### src/rtl/div23_seq_u64.sv
// Sequential unsigned 64-bit divide-by-23: BPC radix-2 remainder stages per cycle, MSB first.
// Optional macro DIV23_EARLY_OUT_EN: small operands (x < 23) bypass RUN and go straight to DONE.
module div23_seq_u64 #(
    parameter int unsigned BPC     = 4,
    parameter int unsigned DIVISOR = 23
) (
    input  logic        clk,
    input  logic        rst_n,
    input  logic        in_valid,
    output logic        in_ready,
    input  logic [63:0] in_x,
    output logic        out_valid,
    input  logic        out_ready,
    output logic [63:0] out_q,
    output logic [4:0]  out_r,
    output logic        busy
);
    localparam int unsigned Steps = 64 / BPC;
    localparam int unsigned CntW  = 6;

    typedef enum logic [1:0] {StIdle, StRun, StDone} state_e;

    if (DIVISOR != 23) begin : g_bad_divisor
        $error("div23_seq_u64: only DIVISOR=23 is supported");
    end
    if (!(BPC == 1 || BPC == 2 || BPC == 4 || BPC == 8 || BPC == 16)) begin : g_bad_bpc
        $error("div23_seq_u64: BPC must be one of 1,2,4,8,16");
    end

    state_e            state_q;
    logic [63:0]       x_q;
    logic [63:0]       q_q;
    logic [4:0]        r_q;
    logic [CntW-1:0]   cnt_q;
    logic [4:0]        r_step;
    logic [BPC-1:0]    q_bits;
    logic              early;

    // Returns {quotient bit, next remainder}; unreachable remainders 23..31 collapse to zero.
    function automatic logic [5:0] stage(input logic [4:0] r, input logic b);
        logic [5:0] t;
        t = {r, b};
        if (r > 5'd22) begin
            return 6'd0;
        end else if (t >= 6'd23) begin
            return {1'b1, 5'(t - 6'd23)};
        end else begin
            return {1'b0, t[4:0]};
        end
    endfunction

    always_comb begin
        logic [5:0] s;
        s      = '0;
        r_step = r_q;
        q_bits = '0;
        for (int i = 0; i < int'(BPC); i++) begin
            s                 = stage(r_step, x_q[63-i]);
            q_bits[BPC-1-i]   = s[5];
            r_step            = s[4:0];
        end
    end

`ifdef DIV23_EARLY_OUT_EN
    assign early = (in_x[63:5] == '0) && (in_x[4:0] < 5'd23);
`else
    assign early = 1'b0;
`endif

    always_ff @(posedge clk or negedge rst_n) begin
        if (!rst_n) begin
            state_q <= StIdle;
            x_q     <= '0;
            q_q     <= '0;
            r_q     <= '0;
            cnt_q   <= '0;
        end else begin
            unique case (state_q)
                StIdle: begin
                    if (in_valid) begin
                        q_q <= '0;
                        if (early) begin
                            x_q     <= '0;
                            r_q     <= in_x[4:0];
                            cnt_q   <= '0;
                            state_q <= StDone;
                        end else begin
                            x_q     <= in_x;
                            r_q     <= '0;
                            cnt_q   <= CntW'(Steps - 1);
                            state_q <= StRun;
                        end
                    end
                end
                StRun: begin
                    x_q <= x_q << BPC;
                    q_q <= {q_q[63-BPC:0], q_bits};
                    r_q <= r_step;
                    if (cnt_q == '0) begin
                        state_q <= StDone;
                    end else begin
                        cnt_q <= cnt_q - CntW'(1);
                    end
                end
                StDone: begin
                    if (out_ready) begin
                        state_q <= StIdle;
                    end
                end
                default: state_q <= StIdle;
            endcase
        end
    end

    // All outputs decode registers only, so no input-to-handshake combinational path exists.
    assign in_ready  = (state_q == StIdle);
    assign out_valid = (state_q == StDone);
    assign busy      = (state_q == StRun) || (state_q == StDone);
    assign out_q     = q_q;
    assign out_r     = r_q;

endmodule

### config.mk
export PLATFORM = asap7
export DESIGN_NAME = div23_seq_u64
export DESIGN_NICKNAME = d
export VERILOG_FILES = /design/src/rtl/div23_seq_u64.sv
export SDC_FILE = /design/constraint.sdc
export NUM_CORES = 1
export LEC_CHECK = 0
export ABC_CLOCK_PERIOD_IN_PS = 740
export BUFFER_PORTS_ARGS = -buffer_cell BUFx3_ASAP7_75t_R
export CAP_MARGIN = 0
export CORE_ASPECT_RATIO = 0.5
export CORE_MARGIN = 1
export CORE_UTILIZATION = 55
export CORNER = BC
export CTS_CLUSTER_SIZE = 25
export DETAILED_ROUTE_END_ITERATION = 7
export PLACE_DENSITY = 0.89
export SYNTH_ARGS = -nofsm -noshare
export SYNTH_HDL_FRONTEND = slang
export SYNTH_SLANG_ARGS = --single-unit
### constraint.sdc
# times in ps, capacitances in fF
create_clock -name clk -period 740 [get_ports clk]
set_input_delay 37 -clock clk [delete_from_list [all_inputs] [get_ports clk]]
set_output_delay 37 -clock clk [all_outputs]
set_load 0.5 [all_outputs]
==> out/metrics.csv, run 1 <==
metric,value,unit
Max-slew headroom,-1.79,%
Routed WL,2230,um
Final min period,377,ps
Clock Latency Late Sink,62,ps
vias in the first global route,7378,
Worst setup startpoint,out_r[1],
Final setup viols,0,
Slew @ Worst Pin,326,ps
gr usage total,10.7,%
cell taking the most area after synthesis,DFFASRHQNx1,
post-synthesis sequential area ratio,49.9,%
mapped cell area,107,sq um
most frequent cells in the layout,"144 x BUFx3, 141 x DFFASRHQNx1, 141 x TIEHIx1, 80 x INVx1, 74 x AO32x1",
"commonest non-fill, non-tap cell in the layout",BUFx3,
Hold Crit Class,input port to flop,
Clock Sinks,141,
clock tree buffer depth,2,
core region area,191,sq um
Seq cells post-synth,141,
remaining global-route overflow,0,
Max Cap Violations,0,
element type at the critical path start,flop,
Power Dens Cells,14900,mW/mm^2
Post-Syn Instances,690,
GP Congestion,0.684,
nets@finish,1032,
final hold vios,0,
Peak supply drop,5300,uV
Top delay family on crit path,simple AND/OR/NAND/NOR gates,
Synth area leaders,"DFFASRHQNx1 50%, AO32x1 8.1%, AOI21x1 7.5%",
status,finished with violations,
cts hold-fix bufs,16,
Setup CP Type,flop to flop,
fin worst setup slack,363,ps
"CTS clk-pin slew, worst paths",12,ps
DR WL/cell,2.13,um
CTS tree,built,
router iterations before antenna repair,4,
Crit path arrival time,422,ps
Post-CTS Setup Inserts,0,
initial core utilization,56.0,%
H-tree Lvls,4,
Worst Path Max Fanout,12,
Final Skew,3.72,ps
unrepaired setup endpoints after global routing,false,
CP bufs+invs,0,
most frequent CP cell,OA211x2,
number of routed nets with antenna violations,0,
CP peak stage delay,71,ps
crit path cell chain,NOR3x1 -> OA211x2 -> OR3x2 -> OR5x1 -> NAND3x1 -> OA211x2 -> AOI221x1 -> OR3x4 -> OA33x2 -> OAI22x1,
Yosys cell types,41,
worst r2r src,out_r[1],
Fmax,2650,MHz
period utilization,51.0,%
worst hold start,in_x[33],
Post-synth top flop,DFFASRHQNx1,
I/O Buffers,139,
dpl ws,372,ps
first-pass GRT wire length,3610,um
area grow syn2layout,21.7,%
Fillers,881,
largest net degree at the start of global routing,126,
"Slew Viols, Final",17,
share of post-route cells with drive strength above 1,32.2,%
post-CTS sizing,0,
CP max-delay cell,DFFASRHQNx1,
DR DRC count,0,
placed wire-length estimate,1540,um
Die Y,11.9,um
YS warnings,1,
IO Count,140,
critical path required time,785,ps
die area,258,sq um
Async SR Flop Fraction,100,%
antenna cells,0,
failing checks,max-slew violations,
DRT iter0 DRCs,511,
via count,8328,
setup_tns,0,ps
leakage,0.0609,uW
Mapped Avg Cell Area,0.155,sq um
Synth top area share,49.9,%
total CTS buffers,17,
via/cell ratio,7.95,
FP Rows,36,
CP endpoint kind,flop,
Die W,21.7,um
Root Driver,BUFx4,
R2R setup slack,363,ps
## cell type report
class	count	area [sq um]	share of cell area, %
clock buffer	20	3.85	2.95
tie	141	6.17	4.73
sequential	141	53.5	41.0
multi-input combinational	409	45.4	34.8
clock inverter	10	0.787	0.604
timing repair buffer	172	15.0	11.5
tap	72	2.10	1.61
inverter	82	3.62	2.77
## cells by family after synthesis
kind of cell / Yosys count / share of synthesized area, %
AOI/OAI and AO/OA: 264 / 29.2
other: 1 / 0.0409
adders and majority gates: 1 / 0.123
buffers and inverters: 139 / 7.69
DFF: 141 / 49.9
and+or+nand+nor: 141 / 12.5
xor gates and xnor gates: 3 / 0.449
## path summary, 6_finish.rpt
check / end / cells after the start
worst max-delay path: out_r[3] / 10
worst min-delay path: x_q[33] / 4
worst max register to register: out_r[3] / 10
worst min register to register: x_q[52] / 1
max in group asynchronous: x_q[7] / 5
min in group asynchronous: out_q[37] / 3
## report_power, final
| group | internal [uW] | switching, uW |
|---|---|---|
| sequential | 468 | 104 |
| clock | 152 | 117 |
| combinational | 553 | 544 |
| total | 1170 | 765 |
## cells in the mapped netlist (all sizes together) (3+ instances only)
library cell and number:
AO31 3, OR5 4, OAI21 7, OR4 3
AOI21 69, OA211 65, INV 82, NAND2 72
DFFASRHQN 141, BUF 57, OA21 10, OR3 13
OAI22 3, AO21 19, AND3 16, NOR2 6
AO32 74, AO221 4, NOR3 4, OR2 4
AND2 11, NAND3 6
## through the flow
step	utilization [%]	cells	power, uW	hold WS [ps]	instance area, sq um
final	68.2	1047	1940	2.27	130
after floorplan	-	830	1460	20.1	113
after global routing	68.2	1047	1990	0.0357	130
after CTS	67.8	1037	1910	0.288	130
after detailed placement	64.8	991	1640	38.7	124
after global placement	64.6	990	1620	38.1	123
## layer usage
metal / up-vias / track usage (%) / routed length [um]
M4: 122 / 3.42 / 325
M7: - / 0 / 0
M5: 0 / 3.05 / 90
M1: 2912 / - / -
M3: 813 / 20.8 / 1100
M2: 4481 / 25.3 / 718
M6: 0 / 0 / 0
## flip-flops by register name, indices dropped and copies added (netlist names)
| name | flops |
|---|---|
| cnt_q | 6 |
| state_q | 2 |
| out_q | 64 |
| x_q | 64 |
| out_r | 5 |
## worst min-delay path, delay by kind of cell
kind | cells | cell delay, ps
buf+inv | 1 | 10
compound gates | 2 | 23
simple gates | 1 | 7
Note: power is estimated with default switching activity, not from simulation.
==> run 2, diff against run 1 <==
Settings changed: ABC_CLOCK_PERIOD_IN_PS 740 to 320, CORE_UTILIZATION 55 to 52.
Clock period 740 ps to 320 ps, I/O delays scaled along.
==> out/metrics.csv, run 2 (synthesis gave the netlist of run 1 again) <==
metric,value,unit
leakage,0.0714,uW
most frequent cells in the layout,"189 x BUFx3, 141 x DFFASRHQNx1, 141 x TIEHIx1, 141 x BUFx2, 79 x INVx1",
Peak supply drop,11800,uV
initial core utilization,52.9,%
DRT iter0 DRCs,400,
Clock Latency Late Sink,62,ps
nets@finish,1201,
"commonest non-fill, non-tap cell in the layout",BUFx3,
via count,9270,
GP Congestion,0.634,
placed wire-length estimate,1620,um
first-pass GRT wire length,4170,um
Slew @ Worst Pin,263,ps
"CTS clk-pin slew, worst paths",12,ps
FP Rows,37,
unrepaired setup endpoints after global routing,true,
clock tree buffer depth,2,
largest net degree at the start of global routing,69,
period utilization,105,%
Routed WL,2580,um
DR DRC count,0,
Flop pwr share,26.6,%
Power Dens Cells,33500,mW/mm^2
Int Pwr,2960,uW
"Slew Viols, Final",0,
Sw Share,38.8,%
Root Driver,BUFx4,
I/O Buffers,139,
Max-slew headroom,17.8,%
status,finished with violations,
router iterations before antenna repair,4,
fin worst setup slack,-14.9,ps
via/cell ratio,7.60,
Setup CP Type,flop to flop,
Max Cap Violations,0,
Fmax,2990,MHz
core region area,202,sq um
Clock Sinks,141,
Final min period,335,ps
Final setup viols,4,
Final Util,71.4,%
Die W,22.3,um
Overall Power,4840,uW
Fillers,824,
antenna cells,0,
Combinational Power Share,59.8,%
Worst Path Max Fanout,5,
Final Skew,4.13,ps
remaining global-route overflow,0,
Hold Crit Class,input port to async pin,
M3 WL post-DR,1370,um
CP endpoint kind,flop,
wl on M2,799,um
Clock power frac,13.6,%
area taken by multi-input logic gates,45.5,sq um
Crit path arrival time,381,ps
total CTS buffers,17,
gr usage total,11.6,%
Psw,1880,uW
IO Count,140,
share of post-route cells with drive strength above 1,42.8,%
Die Y,12.1,um
area occupied by registers,53.5,sq um
final hold vios,0,
number of routed nets with antenna violations,0,
H-tree Lvls,4,
DR WL M4,318,um
die area,271,sq um
element type at the critical path start,flop,
Hold WS,0.777,ps
failing checks,negative setup slack,
DR WL/cell,2.12,um
vias in the first global route,8467,
critical path required time,366,ps
area grow syn2layout,34.8,%
CTS tree,built,
-- run 2: changes by cell type in the layout (fill, tap and decap cells not counted), moves of 2 or more --
cell / change
BUFx3: +45
BUFx2: +114
BUFx6f: +10
INVx3: -5
BUFx8: +3
INVx4: +4
INVx5: +2
-- run 2: path summary, 6_finish.rpt --
| check | startpoint | end | slack, ps | cells past startpoint |
|---|---|---|---|---|
| worst max-delay path | out_r[1] | out_r[3] | -15 | 11 |
| worst min register to register | x_q[49] | x_q[49] | 39 | 1 |
| min in group clk | in_x[0] | x_q[0] | 4 | 5 |
| worst min-delay path | rst_n | x_q[12] | 0.8 | 4 |
| max in group asynchronous | rst_n | out_r[1] | 265 | 4 |
| worst max register to register | out_r[1] | out_r[3] | -15 | 11 |
-- run 2: power by group through the flow --
stage	registers (uW)	logic [uW]	clock network, uW
after floorplan	1250	2120	0
after global placement	1290	2710	0
after detailed placement	1300	2760	0
after CTS	1280	2850	660
after global routing	1300	3000	683
final	1290	2900	660
-- run 2: cell type report --
| type | instances | area share [%] |
|---|---|---|
| clock inverters | 11 | 0.677 |
| multi-input cells | 409 | 31.5 |
| flip-flops and latches | 141 | 37.0 |
| tie cells | 141 | 4.27 |
| inverters | 82 | 2.51 |
| well taps | 74 | 1.49 |
| clock buffers | 21 | 2.82 |
| repair buffers | 341 | 19.7 |
-- run 2: routing by layer --
layer	share of wire, %	global-route usage [%]	vias to the layer above
M4	12	3.05	120
M2	31	25.2	5008
M6	0.077	0.0895	4
M5	3.6	3.03	6
M1	-	-	3252
M3	53	25.4	880
M7	0.12	0.107	-
-- run 2: what timing repair did --
item                                    CTS  global route
resized for setup                         5             0
setup buffers                             7             2
hold buffers                            141             0
pin swaps                                10             8
hold endpoints to repair                105             0
endpoints found under the setup margin    6             6
-- run 2: through the flow --
step | instance area (sq um) | setup TNS, ps | cells | worst slack (ps)
floorplan | 113 | -24.4 | 830 | -11.0
global route | 144 | -62.1 | 1220 | -19.5
CTS | 144 | -22.3 | 1218 | -10.7
finish | 144 | -44.4 | 1220 | -14.9
detailed placement | 128 | -50.3 | 1038 | -14.9
global placement | 128 | -26.3 | 1038 | -9.77
-- run 2: worst max-delay path, stage by stage, from the launching register on --
cell and delay (ps):
DFFASRHQNx1 53, BUFx3 24, OA21x2 14, AO32x1 25, OR3x1 26, OR5x1 33
OA21x2 21, OR5x1 39, OA31x2 28, AND4x1 15, OA33x2 29, OAI22x1 11
==> run 3, diff against run 2 <==
==> constraint.sdc (replaced) <==
# times in ps, capacitances in fF
create_clock -name clk -period 320 [get_ports clk]
set_input_delay 64 -clock clk [delete_from_list [all_inputs] [get_ports clk]]
set_output_delay 64 -clock clk [all_outputs]
set_load 0.5 [all_outputs]
==> out/metrics.csv, run 3 (synthesis gave the netlist of run 1 again) <==
metric,value,unit
FP Rows,37,
leakage,0.0667,uW
Clock Latency Late Sink,63,ps
placed wire-length estimate,1610,um
Clock Sinks,141,
vias in the first global route,7737,
area grow syn2layout,26.7,%
CP endpoint kind,flop,
Worst Reg-to-Reg Cells,11,
I/O Buffers,139,
setup_tns,-58.0,ps
IO Count,140,
remaining global-route overflow,0,
initial core utilization,52.9,%
antenna cells,0,
fin worst setup slack,-19.5,ps
share of post-route cells with drive strength above 1,35.5,%
Hold Crit Class,input port to flop,
period utilization,106,%
WHS Path Cells,2,
status,finished with violations,
most frequent cells in the layout,"195 x BUFx3, 141 x DFFASRHQNx1, 141 x TIEHIx1, 79 x INVx1, 74 x AO32x1",
DR WL/cell,2.11,um
total CTS buffers,17,
via/cell ratio,7.69,
core region area,202,sq um
element type at the critical path start,flop,
Final setup viols,5,
"Slew Viols, Final",0,
Peak supply drop,13700,uV
Setup CP Type,flop to flop,
Worst Path Max Fanout,5,
Overall Power,4870,uW
critical path required time,365,ps
failing checks,negative setup slack,
Root Driver,BUFx4,
Slew @ Worst Pin,177,ps
largest net degree at the start of global routing,105,
"CTS clk-pin slew, worst paths",13,ps
first-pass GRT wire length,3770,um
Routed WL,2300,um
Final min period,339,ps
nets@finish,1072,
DR DRC count,0,
final hold vios,0,
clock tree buffer depth,2,
H-tree Lvls,4,
number of routed nets with antenna violations,0,
Die Y,12.1,um
Hold WS,15.0,ps
die area,271,sq um
gr usage total,10.4,%
router iterations before antenna repair,4,
unrepaired setup endpoints after global routing,true,
Crit path arrival time,385,ps
GP Congestion,0.625,
DRT iter0 DRCs,440,
Power Dens Cells,35900,mW/mm^2
Fmax,2950,MHz
CTS tree,built,
Final Skew,4.48,ps
Max-slew headroom,44.7,%
via count,8390,
Die W,22.3,um
"commonest non-fill, non-tap cell in the layout",BUFx3,
Max Cap Violations,0,
-- run 3: changes by cell type in the layout (fill, tap and decap cells not counted), sizes merged --
cell,delta
INV,-4
BUF,-125
-- run 3: stage by stage --
stage / setup slack (ps) / instances / instance area [sq um] / util, %
after floorplan: -11.0 / 830 / 113 / -
after detailed placement: -16.7 / 1039 / 128 / 63.5
after global routing: -22.3 / 1091 / 136 / 67.0
after CTS: -13.2 / 1089 / 135 / 66.9
final: -19.5 / 1091 / 136 / 67.0
after global placement: -12.6 / 1039 / 128 / 63.5
-- run 3: layout make-up --
class,count,area [sq um]
tie cells,141,6.17
repair buffers,212,19.5
clock buffers,25,4.62
inverters,82,3.63
well taps,74,2.16
flip-flops and latches,141,53.5
multi-input cells,409,45.5
fillers,909,66.7
clock inverters,7,0.612
-- run 3: worst max-delay path: stages (launching register included) --
cell,delay [ps]
DFFASRHQNx1,52
BUFx3,20
OR3x2,24
AND3x1,15
OR3x2,29
OR5x1,37
OA21x2,19
OR5x1,40
OA31x2,28
AND4x1,15
OA33x2,30
OAI22x1,11
-- run 3: timing repair --
item | 4_1_cts | 5_1_grt
resized for setup | 5 | 1
endpoints found under the setup margin | 5 | 6
pin swaps | 19 | 20
setup buffers | 17 | 2
hold buffers | 0 | 0
gates cloned | 1 | 0
-- run 3: final timing paths --
path	start	end	slack (ps)
worst max-delay path	out_r[1]	out_r[3]	-19
worst min register to register	x_q[54]	x_q[54]	39
max in group asynchronous	rst_n	out_q[18]	217
min in group asynchronous	rst_n	out_q[34]	18
worst max register to register	out_r[1]	out_r[3]	-19
worst min-delay path	in_x[1]	x_q[1]	15
-- run 3: power breakdown --
group	total, uW	internal (uW)	switching (uW)	leakage, uW
logic	2910	1520	1390	0.0463
clock network	677	406	271	0.00474
registers	1280	1080	203	0.0156
-- run 3: metal layers --
metal	global-route usage (%)	wire [um]	vias to the layer above
M1	-	-	2994
M2	23.6	771	4578
M3	21.4	1190	712
M4	3.34	274	104
M5	2.65	69	2
M6	0	0	0
M7	0	0	-
